The PDK used here is IHP SG13G2 with a modified .lib file: the timing, capacitance and power values were changed, while the .lef, .gds and wire RC files are unchanged. All results below are for the modified .lib, and differ from what the original PDK gives.

[src/rtl/counter_pad_ctrl.sv]
// counter_pad_ctrl: owns the shared bidirectional pad bus between the counter
// core and the tester. It synchronises the oeb/web pad strobes, arbitrates
// between readout (chip drives) and preload (tester drives) with a forced
// turnaround gap, and turns a completed write window into one load strobe.
module counter_pad_ctrl #(
    parameter int WIDTH       = 41,
    parameter int SYNC_STAGES = 2,
    parameter int TURN_CYCLES = 1
) (
    input  logic             clk,
    input  logic             rst_n,
    input  logic             oeb_in,
    input  logic             web_in,
    input  logic [WIDTH-1:0] pad_in,
    output logic [WIDTH-1:0] pad_out,
    output logic             pad_oe,
    input  logic [WIDTH-1:0] cnt_q,
    output logic             cnt_load,
    output logic [WIDTH-1:0] cnt_load_val,
    output logic             cnt_en,
    output logic             conflict
);

    localparam logic [2:0] S_IDLE      = 3'd0;
    localparam logic [2:0] S_DRIVE     = 3'd1;
    localparam logic [2:0] S_TURN      = 3'd2;
    localparam logic [2:0] S_LOAD_WAIT = 3'd3;
    localparam logic [2:0] S_LOAD      = 3'd4;

    localparam int TW = (TURN_CYCLES > 1) ? $clog2(TURN_CYCLES) : 1;

    logic [SYNC_STAGES-1:0] r_oeb_sync;
    logic [SYNC_STAGES-1:0] r_web_sync;
    logic [WIDTH-1:0]       r_pad_sync [SYNC_STAGES];

    logic                   w_oeb_s;
    logic                   w_web_s;
    logic [WIDTH-1:0]       w_pad_s;

    logic [2:0]             r_state;
    logic [2:0]             w_state_nxt;
    logic [TW-1:0]          r_turn_cnt;
    logic [TW-1:0]          w_turn_nxt;
    logic                   w_conflict_nxt;

    logic [WIDTH-1:0]       r_pad_out;
    logic                   r_pad_oe;
    logic                   r_cnt_load;
    logic [WIDTH-1:0]       r_cnt_load_val;
    logic                   r_cnt_en;
    logic                   r_conflict;

    // Equal-depth synchronisers so strobes and data stay aligned in time
    always_ff @(posedge clk or negedge rst_n) begin
        if (!rst_n) begin
            r_oeb_sync <= '1;
            r_web_sync <= '1;
            for (int unsigned i = 0; i < SYNC_STAGES; i++) begin
                r_pad_sync[i] <= '0;
            end
        end else begin
            r_oeb_sync    <= {r_oeb_sync[SYNC_STAGES-2:0], oeb_in};
            r_web_sync    <= {r_web_sync[SYNC_STAGES-2:0], web_in};
            r_pad_sync[0] <= pad_in;
            for (int unsigned i = 1; i < SYNC_STAGES; i++) begin
                r_pad_sync[i] <= r_pad_sync[i-1];
            end
        end
    end

    assign w_oeb_s = r_oeb_sync[SYNC_STAGES-1];
    assign w_web_s = r_web_sync[SYNC_STAGES-1];
    assign w_pad_s = r_pad_sync[SYNC_STAGES-1];

    // Next-state logic; a web request seen in DRIVE first spends one DRIVE
    // cycle flagging the conflict, then always goes through TURN so the pad
    // drivers are off before the tester can be granted the bus.
    always_comb begin
        w_state_nxt    = r_state;
        w_turn_nxt     = r_turn_cnt;
        w_conflict_nxt = 1'b0;
        case (r_state)
            S_IDLE: begin
                if (!w_web_s) begin
                    w_state_nxt = S_LOAD_WAIT;
                end else if (!w_oeb_s) begin
                    w_state_nxt = S_DRIVE;
                end
            end
            S_DRIVE: begin
                if (r_conflict) begin
                    w_state_nxt = S_TURN;
                    w_turn_nxt  = TW'(TURN_CYCLES - 1);
                end else if (!w_web_s) begin
                    w_conflict_nxt = 1'b1;
                end else if (w_oeb_s) begin
                    w_state_nxt = S_TURN;
                    w_turn_nxt  = TW'(TURN_CYCLES - 1);
                end
            end
            S_TURN: begin
                if (r_turn_cnt == '0) begin
                    w_state_nxt = S_IDLE;
                end else begin
                    w_turn_nxt = r_turn_cnt - 1'b1;
                end
            end
            S_LOAD_WAIT: begin
                if (w_web_s) begin
                    w_state_nxt = S_LOAD;
                end
            end
            S_LOAD: begin
                w_state_nxt = S_IDLE;
            end
            default: begin
                w_state_nxt = S_IDLE;
            end
        endcase
    end

    // State plus registered outputs, all decoded from the next state so each
    // output is valid in the same cycle as the state it belongs to
    always_ff @(posedge clk or negedge rst_n) begin
        if (!rst_n) begin
            r_state        <= S_IDLE;
            r_turn_cnt     <= '0;
            r_pad_out      <= '0;
            r_pad_oe       <= 1'b0;
            r_cnt_load     <= 1'b0;
            r_cnt_load_val <= '0;
            r_cnt_en       <= 1'b0;
            r_conflict     <= 1'b0;
        end else begin
            r_state    <= w_state_nxt;
            r_turn_cnt <= w_turn_nxt;
            r_pad_oe   <= (w_state_nxt == S_DRIVE);
            r_cnt_en   <= (w_state_nxt == S_IDLE) || (w_state_nxt == S_DRIVE) ||
                          (w_state_nxt == S_TURN);
            r_cnt_load <= (w_state_nxt == S_LOAD);
            r_conflict <= w_conflict_nxt;
            if (w_state_nxt == S_DRIVE) begin
                r_pad_out <= cnt_q;
            end
            if ((w_state_nxt == S_LOAD_WAIT) && !w_web_s) begin
                r_cnt_load_val <= w_pad_s;
            end
        end
    end

    assign pad_out      = r_pad_out;
    assign pad_oe       = r_pad_oe;
    assign cnt_load     = r_cnt_load;
    assign cnt_load_val = r_cnt_load_val;
    assign cnt_en       = r_cnt_en;
    assign conflict     = r_conflict;

endmodule

[config.mk]
export PLATFORM = ihp-sg13g2
export DESIGN_NAME = counter_pad_ctrl
export DESIGN_NICKNAME = d
export VERILOG_FILES = /design/src/rtl/counter_pad_ctrl.sv
export SDC_FILE = /design/constraint.sdc
export NUM_CORES = 1
export LEC_CHECK = 0
export BUFFER_PORTS_ARGS = -buffer_cell sg13g2_buf_4
export CAP_MARGIN = 20
export CELL_PAD_IN_SITES_DETAIL_PLACEMENT = 1
export CELL_PAD_IN_SITES_GLOBAL_PLACEMENT = 1
export CORE_MARGIN = 24
export CORE_UTILIZATION = 47
export DETAILED_ROUTE_END_ITERATION = 7
export LIB_FILES = /design/modified/sg13g2_stdcell_typ_1p20V_25C.lib
export PLACE_DENSITY_LB_ADDON = 0.1
export SLEW_MARGIN = 20
export SYNTH_ARGS = -nofsm -noshare
export SYNTH_HDL_FRONTEND = slang
export SYNTH_SLANG_ARGS = --single-unit
[constraint.sdc]
create_clock -name clk -period 2.5 [get_ports clk]
set_input_delay 0.25 -clock clk [delete_from_list [all_inputs] [get_ports clk]]
set_output_delay 0.25 -clock clk [all_outputs]
set_load 0.1 [all_outputs]
[ihp-sg13g2_excerpts/config.mk]
# From ihp-sg13g2/config.mk (excerpt)
# A value set with ?= is a default, which the design's own settings replace.
export DONT_USE_CELLS += \
sg13g2_lgcp_1 \
sg13g2_sighold \
sg13g2_slgcp_1 \
sg13g2_dfrbp_2
export MIN_ROUTING_LAYER    ?= Metal2
export MAX_ROUTING_LAYER    ?= Metal5
[ihp-sg13g2_excerpts/tech.lef]
# From ihp-sg13g2/lef/sg13g2_tech.lef (excerpt)
LAYER Metal2
  TYPE ROUTING ;
  DIRECTION VERTICAL ;
  PITCH 0.48 ;
  WIDTH 0.20 ;
END Metal2
LAYER Metal3
  TYPE ROUTING ;
  DIRECTION HORIZONTAL ;
  PITCH 0.42 ;
  WIDTH 0.20 ;
END Metal3
LAYER Metal4
  TYPE ROUTING ;
  DIRECTION VERTICAL ;
  PITCH 0.48 ;
  WIDTH 0.20 ;
END Metal4
LAYER Metal5
  TYPE ROUTING ;
  DIRECTION HORIZONTAL ;
  PITCH 0.42 ;
  WIDTH 0.20 ;
END Metal5
# From ihp-sg13g2/lef/sg13g2_stdcell.lef (excerpt)
SITE CoreSite
  CLASS CORE ;
  SIZE 0.48 BY 3.78 ;
END CoreSite
[ihp-sg13g2_excerpts/setRC.tcl]
# From ihp-sg13g2/setRC.tcl (excerpt)
# kohm/um and pF/um, for estimates until the routed wires are extracted.
set_layer_rc -layer Metal2 -resistance 2.53519E-03 -capacitance 1.69121E-04
set_layer_rc -layer Metal3 -resistance 1.54329E-03 -capacitance 1.82832E-04
set_layer_rc -layer Metal4 -resistance 6.31424E-04 -capacitance 1.66454E-04
set_layer_rc -layer Metal5 -resistance 6.84051E-04 -capacitance 8.57431E-05
set_wire_rc -signal -resistance 2.07259E-03 -capacitance 1.73072E-04
set_wire_rc -clock -resistance 2.48603E-03 -capacitance 1.44812E-04
[ihp-sg13g2_excerpts/modified/cells.lib]
/* modified .lib: these are not the original PDK's values */
/* An excerpt, not the whole library; the values are the modified ones that the flow read. Cells:
   for some kinds of gate, the type with the most instances after synthesis of the first run. Some
   cells of the worst setup path after synthesis of the first run are included. Some of that path's
   arcs have their delay table, with only the index points near the path's slews and loads. Where
   several tables fit an arc's edges, the slowest sets its delay; tables that set no delay on this
   path are left out. Further tables are examples, with their first few index points only.
   Everything else is left out. */
/* /design/modified/sg13g2_stdcell_typ_1p20V_25C.lib (modified) */
library (sg13g2_stdcell_typ_1p20V_25C) {
  delay_model : table_lookup;
  capacitive_load_unit (1,pf);
  leakage_power_unit : "1pW";
  time_unit : "1ns";
  voltage_unit : "1V";
  nom_voltage : 1.2;
  power_lut_template (POWER_7x7ds1) {
    variable_1 : input_transition_time;
    variable_2 : total_output_net_capacitance;
  }
  lu_table_template (TIMING_DELAY_7x7ds1) {
    variable_1 : input_net_transition;
    variable_2 : total_output_net_capacitance;
  }
  power_lut_template (passive_POWER_7x1ds1) {
    variable_1 : input_transition_time;
  }
  cell (sg13g2_a221oi_1) {
    area : 14.5152;
    cell_leakage_power : 157.856;
    pin (Y) {
      direction : "output";
      function : "!((A1*A2)+(B1*B2)+C1)";
      timing () {
        related_pin : "A1";
        timing_sense : negative_unate;
        timing_type : combinational;
        cell_rise (TIMING_DELAY_7x7ds1) {
          index_1 ("0.0186, 0.0966, 0.174");
          index_2 ("0.001, 0.0234, 0.039");
          values ( \
            "0.103586, 0.298129, 0.431573", \
            "0.131083, 0.327666, 0.461442", \
            "0.150167, 0.34993, 0.48399" \
          );
        }
      }
    }
    pin (A1) {
      direction : "input";
      capacitance : 0.00433116;
      rise_capacitance : 0.00429422;
      fall_capacitance : 0.0043681;
    }
    pin (A2) {
      direction : "input";
      capacitance : 0.00438361;
      rise_capacitance : 0.00445411;
      fall_capacitance : 0.00431312;
    }
    pin (B1) {
      direction : "input";
      capacitance : 0.00426981;
      rise_capacitance : 0.00425767;
      fall_capacitance : 0.00428196;
    }
    pin (B2) {
      direction : "input";
      capacitance : 0.00441006;
      rise_capacitance : 0.00450447;
      fall_capacitance : 0.00431567;
    }
    pin (C1) {
      direction : "input";
      capacitance : 0.00416961;
      rise_capacitance : 0.00428272;
      fall_capacitance : 0.00405651;
    }
  }
  cell (sg13g2_buf_1) {
    area : 7.2576;
    cell_leakage_power : 108.111;
    pin (X) {
      direction : "output";
      function : "A";
      internal_power () {
        related_pin : "A";
        rise_power (POWER_7x7ds1) {
          index_1 ("0.0186, 0.0966, 0.174");
          index_2 ("0.001, 0.0234, 0.039");
          values ( \
            "0.00434296, 0.00465456, 0.00464656", \
            "0.00413672, 0.00439212, 0.00445049", \
            "0.00416559, 0.00435295, 0.0043595" \
          );
        }
      }
    }
    pin (A) {
      direction : "input";
      capacitance : 0.00251236;
      rise_capacitance : 0.00254493;
      fall_capacitance : 0.0024798;
    }
  }
  cell (sg13g2_buf_8) {
    area : 23.5872;
    pin (X) {
      direction : "output";
      function : "A";
      timing () {
        related_pin : "A";
        timing_sense : positive_unate;
        timing_type : combinational;
        cell_rise (TIMING_DELAY_7x7ds1) {
          index_1 ("0.3294, 0.6408");
          index_2 ("0.001, 0.1872, 0.312");
          values ( \
            "0.178459, 0.271773, 0.321967", \
            "0.235345, 0.339744, 0.389123" \
          );
        }
      }
    }
    pin (A) {
      direction : "input";
      capacitance : 0.00950802;
      rise_capacitance : 0.00966682;
      fall_capacitance : 0.00934922;
    }
  }
  cell (sg13g2_dfrbpq_1) {
    area : 48.9888;
    cell_leakage_power : 571.778;
    pin (Q) {
      direction : "output";
      function : "IQ";
      timing () {
        related_pin : "CLK";
        timing_sense : non_unate;
        timing_type : rising_edge;
        cell_fall (TIMING_DELAY_7x7ds1) {
          index_1 ("0.0186, 0.0966");
          index_2 ("0.0648, 0.108, 0.18, 0.3");
          values ( \
            "0.370057, 0.487637, 0.683207, 1.00894", \
            "0.416602, 0.533997, 0.730134, 1.05528" \
          );
        }
      }
    }
    pin (CLK) {
      direction : "input";
      capacitance : 0.00340671;
      rise_capacitance : 0.0036523;
      fall_capacitance : 0.00312018;
      internal_power () {
        rise_power (passive_POWER_7x1ds1) {
          index_1 ("0.0186, 0.0966");
          values ( \
            "0.00618621, 0.00596988" \
          );
        }
      }
    }
    pin (D) {
      direction : "input";
      capacitance : 0.00174613;
      rise_capacitance : 0.00173372;
      fall_capacitance : 0.00175856;
    }
    pin (RESET_B) {
      direction : "input";
      capacitance : 0.00625659;
      rise_capacitance : 0.00626881;
      fall_capacitance : 0.00624641;
    }
    ff (IQ,IQN) {
      clear : "RESET_B'";
      clocked_on : "CLK";
      next_state : "D";
    }
  }
  cell (sg13g2_inv_1) {
    area : 5.4432;
    cell_leakage_power : 53.5527;
    pin (Y) {
      direction : "output";
      function : "!(A)";
      timing () {
        related_pin : "A";
        timing_sense : negative_unate;
        timing_type : combinational;
        cell_rise (TIMING_DELAY_7x7ds1) {
          index_1 ("0.0186, 0.0966");
          index_2 ("0.001, 0.0234");
          values ( \
            "0.0172743, 0.0713134", \
            "0.0334601, 0.106998" \
          );
        }
      }
    }
    pin (A) {
      direction : "input";
      capacitance : 0.00412913;
      rise_capacitance : 0.00420365;
      fall_capacitance : 0.00405462;
    }
  }
  cell (sg13g2_mux2_1) {
    area : 18.144;
    cell_leakage_power : 298.07;
    pin (X) {
      direction : "output";
      function : "(!S*A0)+(S*A1)";
      timing () {
        related_pin : "A1";
        timing_sense : positive_unate;
        timing_type : combinational;
        cell_fall (TIMING_DELAY_7x7ds1) {
          index_1 ("0.174, 0.3294, 0.6408");
          index_2 ("0.001, 0.0234");
          values ( \
            "0.132848, 0.20061", \
            "0.164034, 0.236461", \
            "0.207967, 0.289462" \
          );
        }
      }
      timing () {
        related_pin : "S";
        timing_sense : negative_unate;
        timing_type : combinational;
        when : "(A0 * !A1)";
        cell_fall (TIMING_DELAY_7x7ds1) {
          index_1 ("0.0186, 0.0966");
          index_2 ("0.001, 0.0234");
          values ( \
            "0.120588, 0.178075", \
            "0.149633, 0.207057" \
          );
        }
      }
      internal_power () {
        related_pin : "S";
        rise_power (POWER_7x7ds1) {
          index_1 ("0.0186, 0.0966");
          index_2 ("0.001, 0.0234");
          values ( \
            "0.00490146, 0.00510698", \
            "0.00485213, 0.00504723" \
          );
        }
      }
    }
    pin (A0) {
      direction : "input";
      capacitance : 0.00358691;
      rise_capacitance : 0.00364168;
      fall_capacitance : 0.00353212;
    }
    pin (A1) {
      direction : "input";
      capacitance : 0.00372115;
      rise_capacitance : 0.0037757;
      fall_capacitance : 0.00366659;
    }
    pin (S) {
      direction : "input";
      capacitance : 0.0065149;
      rise_capacitance : 0.0065746;
      fall_capacitance : 0.0064552;
    }
  }
  cell (sg13g2_nand2_1) {
    area : 7.2576;
    cell_leakage_power : 87.7452;
    pin (Y) {
      direction : "output";
      function : "!(A*B)";
      timing () {
        related_pin : "A";
        timing_sense : negative_unate;
        timing_type : combinational;
        cell_rise (TIMING_DELAY_7x7ds1) {
          index_1 ("0.0186, 0.0966");
          index_2 ("0.001, 0.0234, 0.039");
          values ( \
            "0.0272616, 0.104232, 0.156115", \
            "0.0524467, 0.155416, 0.209149" \
          );
        }
      }
    }
    pin (A) {
      direction : "input";
      capacitance : 0.00354969;
      rise_capacitance : 0.003601;
      fall_capacitance : 0.00349839;
    }
    pin (B) {
      direction : "input";
      capacitance : 0.00366309;
      rise_capacitance : 0.00380812;
      fall_capacitance : 0.00351805;
    }
  }
  cell (sg13g2_nor4_2) {
    area : 21.7728;
    cell_leakage_power : 187.563;
    pin (Y) {
      direction : "output";
      function : "!(A+B+C+D)";
      timing () {
        related_pin : "D";
        timing_sense : negative_unate;
        timing_type : combinational;
        cell_rise (TIMING_DELAY_7x7ds1) {
          index_1 ("0.0186, 0.0966");
          index_2 ("0.0468, 0.078");
          values ( \
            "0.390901, 0.603319", \
            "0.420361, 0.633599" \
          );
        }
      }
    }
    pin (A) {
      direction : "input";
      capacitance : 0.00725619;
      rise_capacitance : 0.00717236;
      fall_capacitance : 0.00734;
    }
    pin (B) {
      direction : "input";
      capacitance : 0.00720362;
      rise_capacitance : 0.00718176;
      fall_capacitance : 0.00722547;
    }
    pin (C) {
      direction : "input";
      capacitance : 0.0071468;
      rise_capacitance : 0.00718219;
      fall_capacitance : 0.0071114;
    }
    pin (D) {
      direction : "input";
      capacitance : 0.0069728;
      rise_capacitance : 0.00720554;
      fall_capacitance : 0.00674007;
    }
  }
  cell (sg13g2_o21ai_1) {
    area : 9.072;
    cell_leakage_power : 83.5824;
    pin (Y) {
      direction : "output";
      function : "!((A1+A2)*B1)";
      timing () {
        related_pin : "A1";
        timing_sense : negative_unate;
        timing_type : combinational;
        cell_rise (TIMING_DELAY_7x7ds1) {
          index_1 ("0.0186, 0.0966");
          index_2 ("0.001, 0.0234, 0.039");
          values ( \
            "0.0601573, 0.201264, 0.297886", \
            "0.0858135, 0.230429, 0.327305" \
          );
        }
      }
    }
    pin (A1) {
      direction : "input";
      capacitance : 0.00465274;
      rise_capacitance : 0.00478057;
      fall_capacitance : 0.00452491;
    }
    pin (A2) {
      direction : "input";
      capacitance : 0.00461003;
      rise_capacitance : 0.00486801;
      fall_capacitance : 0.00435205;
    }
    pin (B1) {
      direction : "input";
      capacitance : 0.00442929;
      rise_capacitance : 0.00455348;
      fall_capacitance : 0.0043051;
    }
  }
  cell (sg13g2_or2_1) {
    area : 9.072;
    cell_leakage_power : 116.044;
    pin (X) {
      direction : "output";
      function : "(A+B)";
      timing () {
        related_pin : "A";
        timing_sense : positive_unate;
        timing_type : combinational;
        cell_rise (TIMING_DELAY_7x7ds1) {
          index_1 ("0.0186, 0.0966");
          index_2 ("0.001, 0.0234, 0.039");
          values ( \
            "0.0563667, 0.122341, 0.165774", \
            "0.0935304, 0.160028, 0.203514" \
          );
        }
      }
    }
    pin (A) {
      direction : "input";
      capacitance : 0.0029625;
      rise_capacitance : 0.00295116;
      fall_capacitance : 0.00297383;
    }
    pin (B) {
      direction : "input";
      capacitance : 0.00275654;
      rise_capacitance : 0.00281875;
      fall_capacitance : 0.00269432;
    }
  }
  cell (sg13g2_xnor2_1) {
    area : 14.5152;
    cell_leakage_power : 181.133;
    pin (Y) {
      direction : "output";
      function : "!(A^B)";
      timing () {
        related_pin : "A";
        timing_sense : non_unate;
        timing_type : combinational;
        cell_rise (TIMING_DELAY_7x7ds1) {
          index_1 ("0.0186, 0.0966");
          index_2 ("0.001, 0.0234, 0.039");
          values ( \
            "0.0489565, 0.167773, 0.248712", \
            "0.073744, 0.196725, 0.277991" \
          );
        }
      }
    }
    pin (A) {
      direction : "input";
      capacitance : 0.00663371;
      rise_capacitance : 0.00667288;
      fall_capacitance : 0.00659455;
    }
    pin (B) {
      direction : "input";
      capacitance : 0.00600421;
      rise_capacitance : 0.00602934;
      fall_capacitance : 0.00597907;
    }
  }
}
The following results are with the modified .lib, not the original.
Cells and area after synthesis of the first run, for the excerpt's cell types --
Instances and area:
- dfrbpq_1 | count 174, area of all instances 8524.1 um2
- mux2_1 | count 81, area of all instances 1469.7 um2
- buf_1 | count 5, area of all instances 36.3 um2
- buf_8 | count 4, area of all instances 94.3 um2
- nand2_1 | count 3, area of all instances 21.8 um2
- o21ai_1 | count 2, area of all instances 18.1 um2
- inv_1 | count 2, area of all instances 10.9 um2
- nor4_2 | count 1, area of all instances 21.8 um2
- a221oi_1 | count 1, area of all instances 14.5 um2
- xnor2_1 | count 1, area of all instances 14.5 um2
- or2_1 | count 1, area of all instances 9.1 um2
- types not in the excerpt (8) | count 11, area of all instances 128.8 um2
- total | count 286, area of all instances 10363.9 um2

Slew, load and delay along the worst setup path after synthesis of the first run --
No wires, ideal clock.
Launch: path kind register -> register, clock arrival at the launching flip-flop 0.0000 ns
Arcs:
- dfrbpq_1 | arc CLK -> Q, transitions rise -> fall, input slew 0.0000 ns, fanout 5, load capacitance 0.1164 pF, cell delay 0.4993 ns, arrival at the output 0.4993 ns
- mux2_1 | arc A1 -> X, transitions fall -> fall, input slew 0.4383 ns, fanout 1, load capacitance 0.0067 pF, cell delay 0.1988 ns, arrival at the output 0.6981 ns
- nor4_2 | arc D -> Y, transitions fall -> rise, input slew 0.0534 ns, fanout 6, load capacitance 0.0518 pF, cell delay 0.4381 ns, arrival at the output 1.1362 ns
- buf_8 | arc A -> X, transitions rise -> rise, input slew 0.5759 ns, fanout 10, load capacitance 0.0658 pF, cell delay 0.2590 ns, arrival at the output 1.3952 ns
- mux2_1 | arc S -> X, transitions rise -> fall, input slew 0.0760 ns, fanout 1, load capacitance 0.0018 pF, cell delay 0.1439 ns, arrival at the output 1.5391 ns
At the end point: arrival 1.5391 ns, data required time 2.3460 ns, slack 0.8068 ns

The following results are with the modified .lib, not the original.
==> summary.md, run 1 <==
| Metric | Value |
|---|---|
| Pint | 5.09 mW |
| Clock Latency Late Sink | 460 ps |
| Critical Path Fanout Max | 8 |
| Post-DP HPWL | 15.1 mm |
| Ranking of synthesized cells by area | dfrbpq_1 (82%), mux2_1 (14%), buf_8 (0.91%) |
| Gate power share | 42.2% |
| Die Footprint | 38600 um2 |
| Util after Layout | 75.1% |
| Total GRT Usage | 8.26% |
| Gate count of the mapped netlist | 286 |
| # nets final | 713 |
| HP Class | primary input to async pin |
| CTS Sinks | 174 |
| Crit Path Category | register to register |
| Tap cell count | 0 |
| CP Data Required Time | 2810 ps |
| Wire per inst | 36.3 um |
| Antenna-violating nets left | 0 |
| Placed cell areas | 13000 um2 |
| Outcome | finished with violations |
| IO Count | 172 |
| Initial Util | 48.6% |
| Grt peak-use layer | Metal2 |
| Final Hold Fails | 0 |
| H-tree depth | 5 |
| Area Growth Syn to Fin | 54.4% |
| DR WL Metal3 | 9.23 mm |
| Share of layout cells above drive strength 1 | 35.7% |
| Tot Pwr | 9.50 mW |
| Metal3 GRT Util | 11.7% |
| Sw Pwr | 4.41 mW |
| Setup violations, final | 0 |
| Clk pwr share | 26.0% |
| Pre-CTS WS | 836 ps |
| Detailed Routing Iterations Pass 1 | 4 |
| Setup ws final | 744 ps |
| Setup Skew | 8.46 ps |
| Via Count | 3502 |
| DRT iter0 DRCs | 127 |
| Initial antenna violation count | 0 |
| Clk slew on worst S/H paths | 30 ps |
| Final period utilization | 70.2% |
| Share of power burned in registers | 31.8% |
| Clock tree buffer depth | 3 |
| Port Buf Inserts | 171 |
| Worst EP arrival | 2070 ps |
| Sequential fraction of the synthesis area | 82.2% |
| Remaining DRCs | 0 |
| Final-report max-slew violation count | 0 |
| Setup Fix Bufs, Post-CTS | 0 |
| Post-route setup TNS | 0 ps |
| Yosys reg bits | 174 |
| Power Density | 594 nW/um2 |
| CTS tree | built |
| Multi-input logic area | 1700 um2 |
| Vias/cell | 5.48 |
| Root Driver | buf_8 |
| # diodes | 0 |
| Syn Area/Cell | 36.2 um2 |
| Max-fanout violation count | 1 |
| Grt ovf | 0 |
| Gp weighted congestion | 0.573 |
| Metal4 global-route usage | 0% |
| Core Box Area | 21300 um2 |
| Metal2 Use GR | 22.5% |
| Max-Slew Margin vs Limit | 83.5% |
| Worst Max-Slew Pin Slew | 414 ps |
| Filler cell count | 956 |
| FF+latch area | 8520 um2 |
| Switch share | 46.4% |
| Crit path time final | 1760 ps |
| Crit end category | register |
| Std cell rows | 38 |
| Failing checks | max-fanout violations |
| Synthesized area | 10400 um2 |
| Area share of the largest cell type after synthesis | 82.2% |
| Netlist cell types | 19 |
| Largest net degree at the start of global routing | 17 |
| Vias in the first global route | 4110 |
| CTS Buf Count | 49 |
| Synth area leader | dfrbpq_1 |
| Final Cell Area | 16000 um2 |
| IR drop worst, VDD | 3.94 mV |
| Critical Path Start Type | register |
| Final WL | 23.2 mm |
| Metal2 WL | 13.9 mm |
| Leakage | 393 nW |
| RSZ-0062 raised after global routing | false |
| Max-cap violations | 0 |
| Fmax | 569 MHz |
| First-pass GRT wire length | 34.8 mm |
| WL Metal4 | 15 um |
| Yosys warns | 1 |
| Synthesized Nets | 372 |
| Die span in x | 196 um |
| Die Y | 196 um |
==> power by group through the flow <==
stage,sequential (mW),combinational (mW),clock (mW)
2_1_floorplan,5.25,0.633,0
3_3_place_gp,3.00,3.89,0
3_5_place_dp,3.02,3.93,0
4_1_cts,3.02,4.01,2.48
5_1_grt,3.10,4.17,2.63
6_report,3.03,4.01,2.47
==> routing by layer <==
metal,part of all wire [%],vias up
Metal5,0,-
Metal4,0.065,0
Metal3,40,7
Metal2,60,1665
Metal1,-,1830
==> area by class of cell <==
class / instances / area share, %
multi-input cells: 101 / 10.6
clock inverters: 14 / 0.476
repair buffers: 299 / 26.2
flip-flops and latches: 174 / 53.3
clock buffers: 49 / 9.40
inverters: 2 / 0.0680
==> cells in the mapped netlist (all sizes together) <==
| master | n |
|---|---|
| a21oi | 1 |
| a221oi | 1 |
| buf | 9 |
| dfrbpq | 174 |
| inv | 2 |
| mux2 | 83 |
| nand2 | 3 |
| nand2b | 2 |
| nand3b | 2 |
| nor2 | 2 |
| nor2b | 1 |
| nor3 | 1 |
| nor4 | 1 |
| o21ai | 2 |
| or2 | 1 |
| xnor2 | 1 |
==> path summary, 6_finish.rpt <==
check | startpoint | to | slack, ps | depth (start not counted)
max reg2reg | r_web_sync[1] | pad_out[6] | 740 | 5
max in group asynchronous | rst_n | cnt_load_val[9] | 1610 | 4
min | rst_n | cnt_load_val[35] | 50 | 1
min reg2reg | r_pad_sync[73] | w_pad_s[32] | 240 | 0
max | r_web_sync[1] | pad_out[6] | 740 | 5
min in group clk | r_pad_sync[73] | w_pad_s[32] | 240 | 0
==> state kept, by name, indices dropped and copies added (netlist names) <==
register / cells
cnt_en: 1
cnt_load: 1
cnt_load_val: 41
conflict: 1
pad_oe: 1
pad_out: 41
r_oeb_sync: 2
r_pad_sync: 41
r_state: 2
r_web_sync: 2
w_pad_s: 41
==> critical path: stages, from the launching register on <==
cell and delay (ps):
dfrbpq_1 350, nor2_2 140, nor4_2 190, buf_1 330, buf_1 380, mux2_1 220
==> logic make-up (layout without fill, tap and decap cells) <==
logic type / count (synthesis) / in the layout / share of synthesized area, %
flops: 174 / 174 / 82.2
mux: 83 / 83 / 14.6
simple gates: 13 / 13 / 1.28
buf+inv: 11 / 364 / 1.37
compound gates: 4 / 4 / 0.403
xor+xnor: 1 / 1 / 0.140
==> cells in the final DEF, fill, tap and decap left out, types with 2 or more instances in the layout <==
cell type | synthesis | layout
buf_4 | 0 | 172
dlygate4sd3_1 | 0 | 84
buf_1 | 5 | 40
nand2_1 | 3 | 3
mux2_1 | 81 | 81
buf_16 | 0 | 16
nand2b_1 | 2 | 2
dfrbpq_1 | 174 | 174
o21ai_1 | 2 | 2
buf_2 | 0 | 3
buf_8 | 4 | 33
mux2_2 | 2 | 2
inv_1 | 2 | 16
nand3b_1 | 2 | 2
==> what timing repair did <==
action	4_1_cts	5_1_grt
endpoints found under the hold margin	84	0
resized for setup	0	0
hold buffers	84	0
==> stage by stage <==
stage / std cells / hold slack, ps
finish: 639 / 51.1
global route: 639 / 30.3
CTS: 639 / 45.5
detailed placement: 492 / 230
global placement: 492 / 229
floorplan: 286 / 229
(Power assumes the default switching activity.)
==> inputs of run 2 (changes only) <==
CORE_UTILIZATION = 40   (was 47)
clock period = 1.5 ns   (was 2.5 ns; I/O delays follow)
The following results are with the modified .lib, not the original.
==> run 2 against run 1 <==
Against the previous run:
- the run still ends with max-fanout violations unresolved
- routed wire length shrank 7.9%
- critical path type unchanged
- worst setup slack got worse by 610 ps
- combinational power up 66%
- largest power group unchanged
- count of clock-buffer cells in the layout did not move
- total power is 66% higher
- first-iteration DRC count decreased by 4.7%
- clock power rose by 65%
==> summary.md, run 2 (synthesis results as in run 1) <==
| Metric | Value |
|---|---|
| Outcome | finished with violations |
| Failing checks | max-fanout violations |
| Tap cell count | 0 (unchanged) |
| Critical Path Start Type | register |
| Total GRT Usage | 6.72% (-1.5 points) |
| Gate power share | 42.4% (+0.2 points) |
| Placed Cells | 496 (+0.81%) |
| CTS Sinks | 174 (unchanged) |
| Clock Latency Late Sink | 460 ps (about the same) |
| Clock tree buffer depth | 3 (unchanged) |
| Clk slew on worst S/H paths | 30 ps (about the same) |
| Share of power burned in registers | 31.7% (about the same) |
| Max-fanout violation count | 1 (unchanged) |
| Crit end category | register |
| DRT iter0 DRCs | 121 (-4.7%) |
| Area Growth Syn to Fin | 55.4% |
| Max-Slew Margin vs Limit | 87.3% (+3.8 points) |
| Clk pwr share | 25.9% (about the same) |
| Final period utilization | 90.8% (+21 points) |
| # nets final | 717 (+0.56%) |
| Initial antenna violation count | 0 (unchanged) |
| Root Driver | buf_8 |
| Core Box Area | 24900 um2 (+17%) |
| Power Density | 978 nW/um2 (+65%) |
| Switch share | 45.8% (-0.66 points) |
| Placed cell areas | 13200 um2 (+0.81%) |
| Grt ovf | 0 (unchanged) |
| Fin cells | 643 (+0.63%) |
| Leakage | 536 nW (+36%) |
| Post-DP HPWL | 15.0 mm (-0.86%) |
| CP Data Required Time | 1820 ps (-990 ps) |
| Initial Util | 41.6% (-7.1 points) |
| Crit path time final | 1360 ps (-394 ps) |
| Antenna-violating nets left | 0 (unchanged) |
| Remaining DRCs | 0 (unchanged) |
| Largest net degree at the start of global routing | 17 (unchanged) |
| IO Count | 172 (unchanged) |
| # diodes | 0 (unchanged) |
| Die Footprint | 43700 um2 (+13%) |
| HP Class | primary input to async pin |
| CTS tree | built |
| Leading cell type in the layout, fill and taps excluded | buf_4 |
| Setup Skew | 6.97 ps (-1.49 ps) |
| Vias in the first global route | 4112 (+0.049%) |
| Crit Path Category | register to register |
| Critical Path Fanout Max | 8 (unchanged) |
| Setup Fix Bufs, Post-CTS | 0 (unchanged) |
| Tot Pwr | 15.7 mW (+66%) |
| Detailed Routing Iterations Pass 1 | 4 (unchanged) |
| RSZ-0062 raised after global routing | false |
| Vias/cell | 5.35 (-2.4%) |
| IR drop worst, VDD | 12.8 mV (+220%) |
| Final WL | 21.3 mm (-7.9%) |
| Fmax | 734 MHz (+29%) |
| Die Y | 209 um (+6.3%) |
| CTS Buf Count | 49 (unchanged) |
| Worst Max-Slew Pin Slew | 319 ps (-95.2 ps) |
| Setup violations, final | 0 (unchanged) |
| Hold Slack | 63.1 ps (+12.0 ps) |
| Std cell rows | 41 (+7.9%) |
| Max-cap violations | 0 (unchanged) |
| Die span in x | 209 um (+6.3%) |
| Final-report max-slew violation count | 0 (unchanged) |
| Final Hold Fails | 0 (unchanged) |
| Worst EP arrival | 1680 ps (-390 ps) |
| Most frequent cells in the layout | buf_4 (173), dfrbpq_1 (171), dlygate4sd3_1 (84) |
| Via Count | 3439 (-1.8%) |
| Sw Pwr | 7.21 mW (+63%) |
| H-tree depth | 5 (unchanged) |
| Gp weighted congestion | 0.570 (-0.52%) |
| Pint | 8.54 mW (+68%) |
| Wire per inst | 33.2 um (-8.4%) |
| Share of layout cells above drive strength 1 | 38.1% (+2.4 points) |
| Port Buf Inserts | 171 (unchanged) |
| First-pass GRT wire length | 32.6 mm (-6.4%) |
| Final Cell Area | 16100 um2 (+0.68%) |
==> run 2: cell count changes in the layout (fill, tap and decap cells not counted) <==
cell      delta
buf_2       +10
buf_8        +3
dfrbpq_1     -3
dfrbpq_2     +3
buf_4        +1
buf_1       -10
==> run 2: final cells by class <==
| type | count | area [um2] |
|---|---|---|
| Sequential cell | 174 | 8530 |
| Fill cell | 1232 | 8810 |
| Multi-Input combinational cell | 101 | 1700 |
| Clock buffer | 49 | 1500 |
| Timing Repair Buffer | 303 | 4290 |
| Clock inverter | 14 | 76.2 |
| Inverter | 2 | 10.9 |
==> run 2: critical path, stage by stage (launching register included) <==
cell and delay, ps:
dfrbpq_1 330, xnor2_1 150, nand3b_1 180, buf_1 190, buf_2 220, mux2_1 150
==> run 2: layer usage <==
layer   wire length (um)  vias up  track usage, %
Metal4               169        0           0.157
Metal2             11800     1578            16.9
Metal3              9390       20            10.5
Metal5                 0        -               0
Metal1                 -     1841               -
==> run 2: repair_timing <==
item | 4_1_cts | 5_1_grt
gates resized for setup | 0 | 2
hold buffers | 84 | 0
hold endpoints to repair | 84 | 0
setup endpoints to repair | 0 | 14
==> run 2: per-stage QoR <==
step                utilization (%)  setup slack (ps)  TNS, ps
finish                         64.6               137        0
global route                   64.6              12.7        0
CTS                            64.6              29.4        0
detailed placement             52.8              43.9        0
global placement               52.8              94.8        0
floorplan                         -             -49.0    -1880
==> run 2: power by group through the flow <==
stage               Clock (mW)  Combinational (mW)  Sequential, mW
finish                    4.08                6.67            4.99
global route              4.38                6.94            5.12
CTS                       4.16                6.72            5.02
detailed placement           0                6.62            5.02
global placement             0                6.55            5.02
floorplan                    0                1.05            8.75
==> run 2: path summary, 6_finish.rpt <==
path                       depth (start not counted)            from               end  slack [ps]
max                                                5      r_state[1]  cnt_load_val[30]         140
min                                                2           rst_n        r_state[0]          60
max reg2reg                                        5      r_state[1]  cnt_load_val[30]         140
min reg2reg                                        0  r_pad_sync[47]        w_pad_s[6]         240
max in group asynchronous                          3           rst_n        pad_out[0]         890
min in group clk                                   2      pad_in[15]    r_pad_sync[56]         240
==> inputs of run 3 (changes only) <==
CORE_UTILIZATION = 47   (was 40)
clock period = 1.6 ns   (was 1.5 ns; I/O delays follow)
The following results are with the modified .lib, not the original.
==> run 3 against run 2 <==
Against the previous run:
- the flow still finishes with violations (max-fanout violations)
- first-iteration DRC count up 58%
- fmax down 8.6%
- count of clock-buffer cells in the layout unchanged
- combinational power down 4.6%
- die area down 12%
- critical path depth unchanged
- clock skew down 0.59 ps
==> summary.md, run 3 (synthesis results as in run 1) <==
| Metric | Value |
|---|---|
| Outcome | finished with violations |
| Failing checks | max-fanout violations |
| Vias in the first global route | 4116 (+0.097%) |
| CP startpoint | r_state[0] |
| Hold wc startpoint | r_pad_sync[45] |
| Reg2reg start | r_state[0] |
| H-tree depth | 5 (unchanged) |
| Gate power share | 42.5% (about the same) |
| Cell mode on critical path | mux2_1 |
| CTS tree | built |
| Pre-CTS WS | 174 ps (+130 ps) |
| R2r setup slk | 110 ps (-30 ps) |
| Grt ovf | 0 (unchanged) |
| CTS Buf Count | 49 (unchanged) |
| Port Buf Inserts | 171 (unchanged) |
| RSZ-0062 raised after global routing | false |
| Die span in x | 196 um (-6.0%) |
| Critical Path Fanout Max | 8 (unchanged) |
| Crit Path Category | register to register |
| Initial antenna violation count | 0 (unchanged) |
| Leakage | 391 nW (-27%) |
| Total GRT Usage | 8.33% (+1.6 points) |
| DRT iter0 DRCs | 191 (+58%) |
| Clk slew on worst S/H paths | 40 ps (about the same) |
| Most frequent cells in the layout | buf_4 (175), dfrbpq_1 (172), dlygate4sd3_1 (85) |
| Sw Pwr | 6.95 mW (-3.6%) |
| Final-report max-slew violation count | 0 (unchanged) |
| Pint | 8.01 mW (-6.2%) |
| Core Box Area | 21300 um2 (-15%) |
| Std cell rows | 38 (-7.3%) |
| Final period utilization | 93.2% (+2.3 points) |
| CTS Sinks | 174 (unchanged) |
| Clock tree buffer depth | 3 (unchanged) |
| Share of power burned in registers | 31.6% (about the same) |
| First-pass GRT wire length | 34.9 mm (+7.2%) |
| Worst path cell trace | mux2_1, nor4_2, buf_8, buf_1, mux2_1 |
| Vias/cell | 5.50 (+2.9%) |
| Wire per inst | 36.9 um (+11%) |
| Multi-input logic area | 1700 um2 (unchanged) |
| Final Hold Fails | 0 (unchanged) |
| Setup Skew | 6.39 ps (-0.585 ps) |
| Max-Slew Margin vs Limit | 86.6% (-0.68 points) |
| Filler cell count | 939 (-24%) |
| Antenna-violating nets left | 0 (unchanged) |
| Crit path time final | 1490 ps (+128 ps) |
| Switch share | 46.4% (+0.67 points) |
| IO Count | 172 (unchanged) |
| FF+latch area | 8530 um2 (about the same) |
| Die Footprint | 38600 um2 (-12%) |
| Critical Path Start Type | register |
| Detailed Routing Iterations Pass 1 | 4 (unchanged) |
| Fmax | 671 MHz (-8.6%) |
| HP Class | register to register |
| Setup ws final | 109 ps (-28.4 ps) |
| Clk pwr share | 25.9% (about the same) |
| Share of layout cells above drive strength 1 | 37.6% (-0.53 points) |
| Worst Max-Slew Pin Slew | 336 ps (+17.1 ps) |
| Gp weighted congestion | 0.558 (-2.1%) |
| Max incr delay on CP | 320 ps (about the same) |
| CP max stage cell | dfrbpq_1 |
| # nets final | 718 (+0.14%) |
| Root Driver | buf_8 |
| CP Data Required Time | 1900 ps (+80 ps) |
| Max-cap violations | 0 (unchanged) |
| Setup violations, final | 0 (unchanged) |
| Post-DP HPWL | 15.5 mm (+3.8%) |
| Leading cell type in the layout, fill and taps excluded | buf_4 |
| Clock Latency Late Sink | 460 ps (about the same) |
| Largest net degree at the start of global routing | 17 (unchanged) |
| Initial Util | 48.6% (+7.1 points) |
| Power Density | 928 nW/um2 (-5.1%) |
| Max-fanout violation count | 1 (unchanged) |
| IR drop worst, VDD | 11.6 mV (-8.7%) |
| Final WL | 23.7 mm (+11%) |
| Tap cell count | 0 (unchanged) |
| Post-route setup TNS | 0 ps (unchanged) |
| Remaining DRCs | 0 (unchanged) |
| Crit end category | register |
| # diodes | 0 (unchanged) |
| Worst EP arrival | 1800 ps (+120 ps) |
| Via Count | 3545 (+3.1%) |
| Die Y | 196 um (-6.0%) |
| Area Growth Syn to Fin | 55.6% |
-- run 3: cell count changes in the layout (fill, tap and decap cells not counted), sizes merged --
cell / delta
dlygate4sd3: +1
-- run 3: repair_timing --
item	in CTS	in global routing
resized for setup	0	0
hold buffers	85	0
endpoints found under the hold margin	86	0
setup buffers	0	0
setup endpoints to repair	0	0
-- run 3: layer usage --
metal   track usage (%)  routed length, um  share of wire, %
Metal2             22.5              14000                59
Metal3             12.0               9520                40
Metal4                0                224              0.94
Metal5                0                  0                 0
-- run 3: layout make-up --
class                           instances  area share, %
Clock buffer                           49           9.33
Clock inverter                         14          0.472
Inverter                                2         0.0675
Multi-Input combinational cell        101           10.5
Sequential cell                       174           52.9
Timing Repair Buffer                  304           26.7
-- run 3: path summary, 6_finish.rpt --
kind / depth (start not counted) / endpoint
worst min register to register: 0 / w_pad_s[4]
worst max register to register: 5 / pad_out[34]
min in group asynchronous: 2 / r_pad_sync[46]
worst max-delay path: 5 / pad_out[34]
max in group asynchronous: 4 / cnt_load_val[33]
worst min-delay path: 0 / w_pad_s[4]
-- run 3: per-stage QoR --
step                std cells  power, mW  utilization (%)  area, um2  hold WS [ps]
floorplan                 286       9.19                -      10400           200
global placement          496       10.8             61.8      13200           229
detailed placement        496       11.0             61.8      13200           230
CTS                       644       15.0             75.7      16100           229
global route              644       15.6             75.7      16100           224
finish                    644       15.0             75.7      16100           240
-- run 3: worst max-delay path, delay by kind of cell, from the launching register on --
kind	cells	cell delay, ps
buffers and inverters	2	440
flip-flops	1	320
multiplexers	2	400
AND/OR/NAND/NOR	1	190
-- run 3: power groups by stage --
stage	Combinational, mW	Sequential (mW)	Clock (mW)
detailed placement	6.23	4.72	0
global placement	6.15	4.68	0
floorplan	0.987	8.20	0
global route	6.60	4.83	4.15
CTS	6.36	4.73	3.92
finish	6.36	4.72	3.88
